## config.mk

```make
export PLATFORM = ihp-sg13g2
export DESIGN_NAME = lsu_exec_unit
export DESIGN_NICKNAME = d
export VERILOG_FILES = /design/src/rtl/lsu_exec_unit.sv
export SDC_FILE = /design/constraint.sdc
export NUM_CORES = 1
export LEC_CHECK = 0
export BUFFER_PORTS_ARGS = -buffer_cell sg13g2_buf_2
export CORE_ASPECT_RATIO = 1.25
export CORE_MARGIN = 20
export CORE_UTILIZATION = 54
export CTS_CLUSTER_DIAMETER = 120
export DETAILED_ROUTE_END_ITERATION = 8
export PLACE_DENSITY = 0.91
export SETUP_SLACK_MARGIN = 0.15
export SLEW_MARGIN = 20
export SYNTH_ARGS = -nofsm -noshare
export SYNTH_HDL_FRONTEND = slang
export SYNTH_SLANG_ARGS = --single-unit
```

## constraint.sdc

```tcl
create_clock -name clk -period 2.5 [get_ports clk]
set_input_delay 0.5 -clock clk [delete_from_list [all_inputs] [get_ports clk]]
set_output_delay 0.5 -clock clk [all_outputs]
set_load 0.01 [all_outputs]
```

## src/rtl/lsu_exec_unit.sv

```systemverilog
// -----------------------------------------------------------------------------
// lsu_exec_unit
//
// Load/store execution stage sitting directly behind the LW/SW issue queue.
// Accepts the oldest ready memory instruction (pulsing issueblk_done so the
// queue pops its head), computes rs + imm, performs one word access on the
// data-memory port and returns load results on the CDB through a req/grant
// handshake. Stores retire silently once memory acknowledges.
//
// One instruction in flight at a time: IDLE -> ADDR -> MEM -> (CDB) -> IDLE.
//
// Optional build macro:
//   LSU_MISALIGN_CHECK_EN - when defined, a non-word-aligned effective address
//                           sets lsu_error and skips the memory access (a load
//                           then broadcasts 0 on its tag). When undefined the
//                           low two address bits are silently dropped.
//
// Ports:
//   clk, reset           clock (rising edge), asynchronous active-low reset
//   issueque_*           head-of-queue operands, tag, opcode (1 = LW, 0 = SW)
//   issueblk_done        head accepted this cycle (only ever high in IDLE)
//   dmem_*               word-access memory port, completes on dmem_ack
//   cdb_*                result broadcast request/grant and payload
//   lsu_busy             unit is not IDLE
//   lsu_error            sticky: memory timeout (or misalignment if enabled)
// -----------------------------------------------------------------------------
module lsu_exec_unit #(
   parameter int ADDR_W      = 32,
   parameter int MEM_TIMEOUT = 15
) (
   input  logic              clk,
   input  logic              reset,
   input  logic              issueque_ready,
   input  logic [31:0]       issueque_rs_data,
   input  logic [31:0]       issueque_rt_data,
   input  logic [31:0]       issueque_imm,
   input  logic [5:0]        issueque_rd_tag,
   input  logic              issueque_opcode,
   output logic              issueblk_done,
   output logic              dmem_req,
   output logic              dmem_we,
   output logic [ADDR_W-1:0] dmem_addr,
   output logic [31:0]       dmem_wdata,
   input  logic [31:0]       dmem_rdata,
   input  logic              dmem_ack,
   output logic              cdb_req,
   input  logic              cdb_grant,
   output logic [5:0]        cdb_tag_out,
   output logic [31:0]       cdb_data_out,
   output logic              cdb_valid_out,
   output logic              lsu_busy,
   output logic              lsu_error
);

   localparam int DATA_W = 32;
   localparam int TAG_W  = 6;
   // Counter only needs to hold 0 .. MEM_TIMEOUT-1.
   localparam int CNT_W  = (MEM_TIMEOUT > 1) ? $clog2(MEM_TIMEOUT) : 1;
   localparam logic [CNT_W-1:0] CNT_LAST = CNT_W'(MEM_TIMEOUT - 1);

   typedef enum logic [1:0] {
      S_IDLE = 2'd0,
      S_ADDR = 2'd1,
      S_MEM  = 2'd2,
      S_CDB  = 2'd3
   } state_t;

   state_t              state_q,     state_d;
   logic [DATA_W-1:0]   rs_q,        rs_d;
   logic [DATA_W-1:0]   rt_q,        rt_d;
   logic [DATA_W-1:0]   imm_q,       imm_d;
   logic [TAG_W-1:0]    tag_q,       tag_d;
   logic                is_load_q,   is_load_d;
   logic [DATA_W-1:0]   addr_q,      addr_d;
   logic [DATA_W-1:0]   load_data_q, load_data_d;
   logic [CNT_W-1:0]    wait_cnt_q,  wait_cnt_d;
   logic                error_q,     error_d;

   logic [DATA_W-1:0]   eff_addr;
   logic                in_mem;
   logic                in_cdb;
   logic                unused_addr_bits;

   // 32-bit wrap; carry out is discarded.
   assign eff_addr = rs_q + imm_q;

   // Low address bits only matter to the optional alignment check, and bits
   // above ADDR_W never reach the port.
   assign unused_addr_bits = ^addr_q;

   // --------------------------------------------------------------------------
   // Next-state logic
   // --------------------------------------------------------------------------
   always_comb begin
      state_d     = state_q;
      rs_d        = rs_q;
      rt_d        = rt_q;
      imm_d       = imm_q;
      tag_d       = tag_q;
      is_load_d   = is_load_q;
      addr_d      = addr_q;
      load_data_d = load_data_q;
      wait_cnt_d  = wait_cnt_q;
      error_d     = error_q;

      unique case (state_q)
         S_IDLE: begin
            if (issueque_ready) begin
               rs_d      = issueque_rs_data;
               rt_d      = issueque_rt_data;
               imm_d     = issueque_imm;
               tag_d     = issueque_rd_tag;
               is_load_d = issueque_opcode;
               state_d   = S_ADDR;
            end
         end

         S_ADDR: begin
            addr_d      = eff_addr;
            // Cleared here so that any aborted load broadcasts 0.
            load_data_d = '0;
            wait_cnt_d  = '0;
            state_d     = S_MEM;
`ifdef LSU_MISALIGN_CHECK_EN
            if (eff_addr[1:0] != 2'b00) begin
               error_d = 1'b1;
               state_d = is_load_q ? S_CDB : S_IDLE;
            end
`endif
         end

         S_MEM: begin
            if (dmem_ack) begin
               if (is_load_q) begin
                  load_data_d = dmem_rdata;
                  state_d     = S_CDB;
               end else begin
                  state_d     = S_IDLE;
               end
            end else if (wait_cnt_q == CNT_LAST) begin
               // Abort; a load still broadcasts (data 0) so dependants wake.
               error_d = 1'b1;
               state_d = is_load_q ? S_CDB : S_IDLE;
            end else begin
               wait_cnt_d = wait_cnt_q + CNT_W'(1);
            end
         end

         S_CDB: begin
            if (cdb_grant) begin
               state_d = S_IDLE;
            end
         end

         default: state_d = S_IDLE;
      endcase
   end

   // --------------------------------------------------------------------------
   // State registers
   // --------------------------------------------------------------------------
   always_ff @(posedge clk or negedge reset) begin
      if (!reset) begin
         state_q     <= S_IDLE;
         rs_q        <= '0;
         rt_q        <= '0;
         imm_q       <= '0;
         tag_q       <= '0;
         is_load_q   <= 1'b0;
         addr_q      <= '0;
         load_data_q <= '0;
         wait_cnt_q  <= '0;
         error_q     <= 1'b0;
      end else begin
         state_q     <= state_d;
         rs_q        <= rs_d;
         rt_q        <= rt_d;
         imm_q       <= imm_d;
         tag_q       <= tag_d;
         is_load_q   <= is_load_d;
         addr_q      <= addr_d;
         load_data_q <= load_data_d;
         wait_cnt_q  <= wait_cnt_d;
         error_q     <= error_d;
      end
   end

   // --------------------------------------------------------------------------
   // Outputs: decoded from registered state only, except the two handshake
   // replies (issueblk_done, cdb_valid_out) which must answer in-cycle.
   // --------------------------------------------------------------------------
   assign in_mem = (state_q == S_MEM);
   assign in_cdb = (state_q == S_CDB);

   // Gated with reset so nothing is asserted while reset is held.
   assign issueblk_done = reset & (state_q == S_IDLE) & issueque_ready;

   assign dmem_req      = in_mem;
   assign dmem_we       = in_mem & ~is_load_q;
   assign dmem_addr     = in_mem ? {addr_q[ADDR_W-1:2], 2'b00} : '0;
   assign dmem_wdata    = in_mem ? rt_q : '0;

   assign cdb_req       = in_cdb;
   assign cdb_tag_out   = in_cdb ? tag_q : '0;
   assign cdb_data_out  = in_cdb ? load_data_q : '0;
   assign cdb_valid_out = in_cdb & cdb_grant;

   assign lsu_busy      = (state_q != S_IDLE);
   assign lsu_error     = error_q;

endmodule

```

==> results of run 1 <==
[critical path, stage by stage (launching register included)]
cell and delay (ps):
dfrbpq_1 220, a21o_1 140, a221oi_1 290, o21ai_1 200, nand3b_1 110, nand3_1 100
buf_4 110, a221oi_1 260, o21ai_1 170, nand4_1 90, nand4_1 140, a221oi_1 160
[report_power, final]
| group | internal [mW] | total [mW] | switching [mW] |
|---|---|---|---|
| clock network | 1.91 | 2.84 | 0.924 |
| logic | 2.26 | 4.64 | 2.38 |
| registers | 5.46 | 6.16 | 0.702 |
| total | 9.63 | 13.6 | 4.01 |
[area by class of cell]
type                            instances  area share
Clock buffer                           49      0.0748
Clock inverter                         12     0.00325
Inverter                               21     0.00569
Multi-Input combinational cell        641       0.351
Sequential cell                       172       0.419
Tie cell                                2    0.000722
Timing Repair Buffer                  338       0.146
[registers in the layout (all words and copies together), names as in the netlist]
register / cells
addr_q: 30
lsu_error: 1
rt_q: 32
wait_cnt_q: 4
load_data_q: 32
imm_q: 32
is_load_q: 1
rs_q: 32
state_q: 2
tag_q: 6
[per-stage QoR]
step | instances | hold slack [ps] | util | cell area, um2 | worst slack, ps
after floorplan | 910 | 261 | - | 16200 | 757
after global placement | 1169 | 270 | 0.633 | 18500 | 439
after detailed placement | 1171 | 275 | 0.633 | 18500 | 326
after CTS | 1232 | 282 | 0.687 | 20100 | 295
after global routing | 1235 | 275 | 0.688 | 20100 | 153
final | 1235 | 281 | 0.688 | 20100 | 369
[synthesized netlist by cell type (all sizes together)]
| cell | instances | area (um2) |
|---|---|---|
| nand4 | 5 | 54.4 |
| nand3 | 14 | 127 |
| nor2b | 7 | 63.5 |
| tielo | 1 | 7.26 |
| nand3b | 1 | 12.7 |
| a21o | 11 | 140 |
| inv | 21 | 114 |
| xor2 | 22 | 319 |
| or2 | 9 | 83.5 |
| or3 | 2 | 25.4 |
| nand2b | 13 | 123 |
| buf | 74 | 577 |
| and3 | 6 | 76.2 |
| a221oi | 12 | 174 |
| o21ai | 85 | 771 |
| a22oi | 5 | 54.2 |
| nor2 | 28 | 203 |
| nor4 | 6 | 65.3 |
| nand2 | 121 | 878 |
| or4 | 2 | 29.0 |
| dfrbpq | 172 | 8430 |
| a21oi | 29 | 263 |
| and4 | 2 | 29.0 |
| nor3 | 6 | 54.4 |
| mux2 | 109 | 1980 |
| xnor2 | 37 | 537 |
| and2 | 109 | 989 |
[path summary, 6_finish.rpt]
| kind | endpoint | cells past startpoint |
|---|---|---|
| max | addr_q[31] | 11 |
| min | addr_q[6] | 2 |
| min in group asynchronous | rt_q[3] | 1 |
| max reg2reg | addr_q[31] | 11 |
| min reg2reg | addr_q[6] | 2 |
| max in group asynchronous | load_data_q[17] | 5 |
[cell families (layout without fill, tap and decap cells)]
logic type / after synthesis / in the layout
other cells: 1 / 2
xor+xnor: 59 / 59
buf+inv: 95 / 420
flops: 172 / 172
compound gates: 142 / 142
simple gates: 331 / 331
mux: 109 / 109
[per-layer routing]
metal / routed length, um / part of all wire
Metal2: 19400 / 0.55
Metal3: 15000 / 0.43
Metal4: 840 / 0.024
Metal5: 0 / 0
==> flow_summary.yaml, run 1 <==
clock_tree:
  cts_resized: 0
  ctsHoldBuffers: 0
  cts-root-buf: "buf_8"
  clkLatencyLatePin_ps: 370
  tritoncts: "done"
  clk_pin_slew_ps: 30
  cts_setup_buffers: 0
  h-tree-depth: 5
  cts_buffers: 49
  clk_path_buf_depth: 3
  clock-sinks: 172
timing:
  final-hold-violation-count: 0
  slew_headroom: 0.851
  period_needed_ps: 2130
  skew_ps: 8.65
  drv_fanout: 1
  fmax_mhz: 469
  worst_pin_slew_ps: 373
  setup_viol: 0
  timing.setup.tns_ps: 0
  rsz0062_at_grt: "no"
  fin_crit_sh: 0.853
  final_max_slew_viol_count: 0
finish:
  final_common_cell: "buf_2"
  diodes: 0
  nets: 1365
  areaGrowthSynthToFinish_pct: 24.3
  multi_input_area_um2: 7050
  layout_common_cells: "247 x buf_2, 172 x dfrbpq_1, 121 x nand2_1, 109 x and2_1, 108 x mux2_1"
  fill_cells: 1303
  drive_gt1_frac: 0.244
  seq_area_um2: 8430
floorplan:
  rows: 50
  die_w_um: 195
  taps: 0
  die-area_um2: 45500
  ioPinCount: 249
  die_h_um: 234
  initial_utilization: 0.554
  core_um2: 29200
global_route:
  use_metal4: 0.000589
  antenna_found_initial: 0
  grt_pass1_vias: 7392
  grt.total_usage: 0.102
  grt_pass1_wl_um: 53700
  grt.busiest_layer: "Metal2"
  grt_max_degree: 17
  gr-usage-metal2: 0.268
  grt_use_metal3: 0.152
  grt.overflow.total: 0
critical_path:
  crit_start: "imm_q[3]"
  path_class: "reg2reg"
  r2r_start: "imm_q[3]"
  worstPathMaxFanout: 6
  worstPathArrival_ps: 2350
  cp-end-kind: "flip-flop"
  start_kind: "flip-flop"
  required_ps: 2720
  reg2reg_slack_ps: 370
logic_synthesis:
  synthCells: 909
  synthMuxAreaShare: 0.122
  synth_compound_area_frac: 0.0867
  synth-xor-area-share: 0.0529
  synth.distinct_cells: 32
  synth.avg_cell_area_um2: 17.8
  synth_comb_area_leader: "simple AND/OR/NAND/NOR gates"
  synthSimpleGateAreaFrac: 0.174
  ys_ff_latch: 172
  synth_warnings: 1
  ys_seq_area_frac: 0.521
  netlist_area_um2: 16200
drt:
  drc_errors: 0
  drt_pass1_iterations: 4
  antenna_left: 0
  vias: 7364
  wl_per_cell_um: 28.6
  via_per_inst: 5.96
  routed_wl_um: 35300
  first_iter_violations: 479
power:
  power_density_nw_per_um2: 678
  ir_drop_v: 0.0146
  leakage_nw: 736
  fin_total_pwr_mw: 13.6
hold_path:
  worst_hold_startpoint: "addr_q[6]"
  hp-class: "reg2reg"
run_status:
  violations: "max-fanout violations"
  status: "finished, violations left"
place:
  io_buffers: 246
  routabilityCongestion: 0.625
  dp_hpwl_um: 27400
run:
  cap_violations: 0
Note: power is estimated with default switching activity, not from simulation.
==> run 2, diff against run 1 <==
--- a/config.mk
+++ b/config.mk
@@ -11,7 +11,7 @@
 export CORE_UTILIZATION = 54
 export CTS_CLUSTER_DIAMETER = 120
 export DETAILED_ROUTE_END_ITERATION = 8
-export PLACE_DENSITY = 0.91
+export PLACE_DENSITY = 0.93
 export SETUP_SLACK_MARGIN = 0.15
 export SLEW_MARGIN = 20
 export SYNTH_ARGS = -nofsm -noshare
==> run 2 against run 1 <==
Effect of this change:
- non-clock buffer count decreased by 3
- sequential share of layout area increased by 0.080 points
- largest power group unchanged
- sequential power about the same
- clock power about the same
- highest routed layer unchanged
- combinational power decreased by 0.9%
- clock-buffer cell count unchanged
- cell area decreased by 0.19%
- worst setup slack improved by 65 ps
- the flow still finishes with violations (max-fanout violations)
- utilization decreased by 0.13 points
- wire length decreased by 1.5%
- die area unchanged
==> flow_summary.yaml, run 2 (same netlist as run 1, synthesis figures left out) <==
global_route:
  grt_max_degree: 17
  antenna_found_initial: 0
  grt_pass1_wl_um: 52700
  grt_pass1_vias: 7420
  grt.total_usage: 0.100
  grt.overflow.total: 0
run:
  cap_violations: 0
floorplan:
  rows: 50
  die_w_um: 195
  initial_utilization: 0.554
  die-area_um2: 45500
  die_h_um: 234
  taps: 0
  ioPinCount: 249
  core_um2: 29200
drt:
  drt_pass1_iterations: 4
  vias: 7349
  wl_per_cell_um: 28.2
  via_per_inst: 5.97
  drc_errors: 0
  first_iter_violations: 430
  antenna_left: 0
  routed_wl_um: 34800
clock_tree:
  clock-sinks: 172
  cts_buffers: 49
  ctsHoldBuffers: 0
  clk_pin_slew_ps: 30
  cts_resized: 0
  tritoncts: "done"
  cts-root-buf: "buf_8"
  clk_path_buf_depth: 3
  clkLatencyLatePin_ps: 360
  h-tree-depth: 5
critical_path:
  max_stage_delay_ps: 180
  cp-end-kind: "output port"
  crit_buf_inv: 5
  crit_family: "buffers and inverters"
  cp_cell_sequence: "buf_1 -> nor2b_1 -> buf_1 -> buf_1 -> buf_1 -> and2_1 -> buf_2"
  worstPathMaxFanout: 8
  required_ps: 2000
  worstPathArrival_ps: 1570
  cp_slowest_cell: "buf_1"
  start_kind: "flip-flop"
  path_class: "reg2out"
  cp_common_cell: "buf_1"
timing:
  skew_ps: 5.06
  drv_fanout: 1
  timing.setup.tns_ps: 0
  setup_viol: 0
  final_max_slew_viol_count: 0
  slew_headroom: 0.846
  rsz0062_at_grt: "no"
  fmax_mhz: 484
  worst_pin_slew_ps: 387
  fin_crit_sh: 0.827
  period_needed_ps: 2070
  final-hold-violation-count: 0
finish:
  nets: 1362
  diodes: 0
  drive_gt1_frac: 0.244
  final_common_cell: "buf_2"
  fill_cells: 1268
  layout_common_cells: "247 x buf_2, 172 x dfrbpq_1, 121 x nand2_1, 109 x and2_1, 108 x mux2_1"
  areaGrowthSynthToFinish_pct: 24.0
  fin_util: 0.687
  postLayoutCellArea_um2: 20100
power:
  ir_drop_v: 0.00542
  leakage_nw: 746
  fin_total_pwr_mw: 13.6
  power_density_nw_per_um2: 678
place:
  io_buffers: 246
  placed_cell_area_um2: 18500
  routabilityCongestion: 0.624
  dp_hpwl_um: 27600
run_status:
  status: "finished, violations left"
  violations: "max-fanout violations"
hold_path:
  hp-class: "reg2reg"
run 2: cell types whose count changed in the layout (fill, tap and decap cells not counted):
cell and change:
buf_8 -1, buf_1 -2
run 2: worst paths after layout:
path                                 startpoint         endpoint  slack (ps)  cells after the start
worst max-delay path                 state_q[0]    dmem_wdata[1]         430                      7
worst min-delay path            load_data_q[16]  load_data_q[16]         280                      2
worst max register to register         imm_q[3]       addr_q[31]         450                     11
worst min register to register  load_data_q[16]  load_data_q[16]         280                      2
max in group asynchronous                 reset        addr_q[4]        1150                      5
min in group asynchronous                 reset         rs_q[24]         570                      2
run 2: through the flow:
step           hold WS, ps  instances  setup slack [ps]
2_1_floorplan          261        910               757
3_3_place_gp           270       1168               445
3_5_place_dp           275       1168               303
5_1_grt                286       1232               249
6_report               282       1232               433
4_1_cts                282       1229               288
run 2: tightest hold or removal path, cell delays in order (launching register included):
cell	delay, ps
dfrbpq_1	180
nand2_1	40
o21ai_1	40
run 2: area by class of cell:
cell class	count	area (um2)	share of cell area
clock buffers	49	1500	0.0750
clock inverters	12	65.3	0.00326
inverters	21	114	0.00570
multi-input cells	641	7050	0.352
flip-flops and latches	172	8430	0.420
tie cells	2	14.5	0.000723
repair buffers	335	2890	0.144
run 2: routing by layer:
layer	vias to the layer above	GRT usage	wire (um)
Metal5	-	0	0
Metal3	184	0.153	15100
Metal2	3344	0.258	18700
Metal1	3821	-	-
Metal4	0	0.00206	977
run 2: timing repair:
action,4_1_cts,5_1_grt
endpoints found under the hold margin,0,0
setup buffers,0,3
setup endpoints to repair,0,3
run 2: report_power, final:
group | switching, mW | internal, mW | total, mW
Sequential | 0.719 | 5.46 | 6.17
Clock | 0.909 | 1.91 | 2.82
Combinational | 2.35 | 2.25 | 4.60
==> run 3, diff against run 2 <==
==> constraint.sdc (replaced) <==
create_clock -name clk -period 2.1 [get_ports clk]
set_input_delay 0.42 -clock clk [delete_from_list [all_inputs] [get_ports clk]]
set_output_delay 0.42 -clock clk [all_outputs]
set_load 0.01 [all_outputs]
==> run 3 against run 2 <==
Effect of this change:
- the run still ends with max-fanout violations unresolved
- cell area is 2.3% higher
- power rose by 23%
- non-clock buffer count is 47 higher
- wire length is 5.8% higher
- clock power is 20% higher
- register-to-register slack lost 320 ps
- worst setup slack got worse by 300 ps
- sequential cell count is the same
- via count grew 5.6%
- worst hold slack lost 56 ps
- clock skew rose by 1.0 ps
- largest cell class unchanged
==> flow_summary.yaml, run 3 (same netlist as run 1, synthesis figures left out) <==
timing:
  worst_pin_slew_ps: 360
  setup_viol: 0
  slew_headroom: 0.856
  fmax_mhz: 509
  period_needed_ps: 1970
  fin_crit_sh: 0.936
  final_max_slew_viol_count: 0
  final-hold-violation-count: 0
  skew_ps: 6.07
  rsz0062_at_grt: "yes"
  drv_fanout: 1
finish:
  final_common_cell: "buf_2"
  diodes: 0
  postLayoutCellArea_um2: 20500
  areaGrowthSynthToFinish_pct: 26.9
  fill_cells: 1235
  drive_gt1_frac: 0.256
  stdcell_count: 1279
  nets: 1409
  layout_common_cells: "252 x buf_2, 161 x dfrbpq_1, 123 x buf_1, 121 x nand2_1, 109 x and2_1"
clock_tree:
  clock-sinks: 172
  clkLatencyLatePin_ps: 370
  clk_pin_slew_ps: 30
  h-tree-depth: 5
  cts-root-buf: "buf_8"
  tritoncts: "done"
  clk_path_buf_depth: 3
  cts_buffers: 49
run_status:
  violations: "max-fanout violations"
  status: "finished, violations left"
critical_path:
  reg2reg_slack_ps: 130
  crit_family: "compound AO/OA/AOI/OAI gates"
  cp_slowest_cell: "a221oi_1"
  regToRegEndpoint: "addr_q[16]"
  worstPathMaxFanout: 6
  cp_cell_sequence: "a21o_1 -> a221oi_1 -> o21ai_1 -> a221oi_1 -> o21ai_1 -> a221oi_1 -> buf_2 -> nand2b_1 -> a21oi_2 -> xor2_1 -> o21ai_1"
  worstPathArrival_ps: 2210
  max_stage_delay_ps: 310
  start_kind: "flip-flop"
  path_class: "reg2reg"
  r2r_start: "imm_q[3]"
  reg2regPathDepth: 11
  crit_buf_inv: 1
  required_ps: 2340
  cp-end-kind: "flip-flop"
place:
  dp_hpwl_um: 27700
  routabilityCongestion: 0.622
  io_buffers: 246
  dp.cells: 1177
  placed_cell_area_um2: 18600
drt:
  wl_per_cell_um: 28.8
  first_iter_violations: 439
  routed_wl_um: 36800
  antenna_left: 0
  dr_wl_metal4_um: 1340
  metal3_length_um: 15400
  drt_pass1_iterations: 5
  vias: 7757
  via_per_inst: 6.06
  wl_metal2_um: 20000
  drc_errors: 0
power:
  ir_drop_v: 0.0105
  leakage_nw: 723
  power_density_nw_per_um2: 818
global_route:
  antenna_found_initial: 0
  gr-usage-metal2: 0.267
  grt.overflow.total: 0
  grt_pass1_vias: 7543
  grt_pass1_wl_um: 53900
  grt.busiest_layer: "Metal2"
  grt_use_metal3: 0.152
  grt.total_usage: 0.102
  grt_max_degree: 17
  use_metal4: 0.00442
hold_path:
  hold-path-endpoint: "load_data_q[29]"
  worst_hold_startpoint: "dmem_rdata[29]"
  hp-class: "in2reg"
  min_path_cells: 3
floorplan:
  die_h_um: 234
  rows: 50
  die_w_um: 195
  core_um2: 29200
  ioPinCount: 249
  initial_utilization: 0.554
  die-area_um2: 45500
  taps: 0
run:
  cap_violations: 0
==> run 3: power breakdown <==
group / switching, mW / internal (mW)
Sequential: 0.872 / 6.52
Combinational: 3.08 / 2.94
Clock: 1.11 / 2.28
==> run 3: worst max-delay path by stage <==
stage                  start          to  slack [ps]  cells after the start
floorplan           imm_q[3]  addr_q[16]         360                     11
global placement    imm_q[3]  addr_q[25]         150                     10
detailed placement   rs_q[2]  addr_q[25]         110                     10
CTS                  rs_q[3]  addr_q[31]         140                     10
global route        imm_q[0]  addr_q[26]         -20                     12
finish              imm_q[3]  addr_q[16]         130                     11
==> run 3: final cells by class <==
type	count	area [um2]	share of cell area
flip-flops and latches	172	8450	0.412
multi-input cells	641	7090	0.345
repair buffers	382	3290	0.160
clock buffers	49	1500	0.0733
inverters	21	114	0.00557
clock inverters	12	65.3	0.00318
tie cells	2	14.5	0.000707
==> run 3: repair_timing <==
action	4_1_cts	5_1_grt
setup buffers	12	29
endpoints found under the setup margin	5	60
pin swaps	6	23
hold buffers	0	0
cloned	0	0
resized for setup	1	17
==> run 3: metrics by stage <==
| step | power (mW) | worst slack, ps | utilization | hold slack (ps) | setup TNS, ps |
|---|---|---|---|---|---|
| 2_1_floorplan | 11.2 | 357 | - | 261 | 0 |
| 3_3_place_gp | 12.5 | 154 | 0.636 | 270 | 0 |
| 3_5_place_dp | 12.8 | 107 | 0.636 | 276 | 0 |
| 4_1_cts | 16.4 | 138 | 0.693 | 197 | 0 |
| 5_1_grt | 17.6 | -21.9 | 0.703 | 196 | -22.1 |
| 6_report | 16.8 | 134 | 0.703 | 226 | 0 |
==> run 3: routing by layer <==
layer   up-vias  share of wire
Metal5        -       0.000027
Metal4        2          0.037
Metal3      226           0.42
Metal2     3620           0.55
Metal1     3909              -
==> run 3: worst register-to-register path: stages (launching register included) <==
cell	delay, ps
dfrbpq_2	210
a21o_1	140
a221oi_1	190
o21ai_1	200
a221oi_1	310
o21ai_1	160
a221oi_1	180
buf_2	130
nand2b_1	80
a21oi_2	80
xor2_1	110
o21ai_1	60
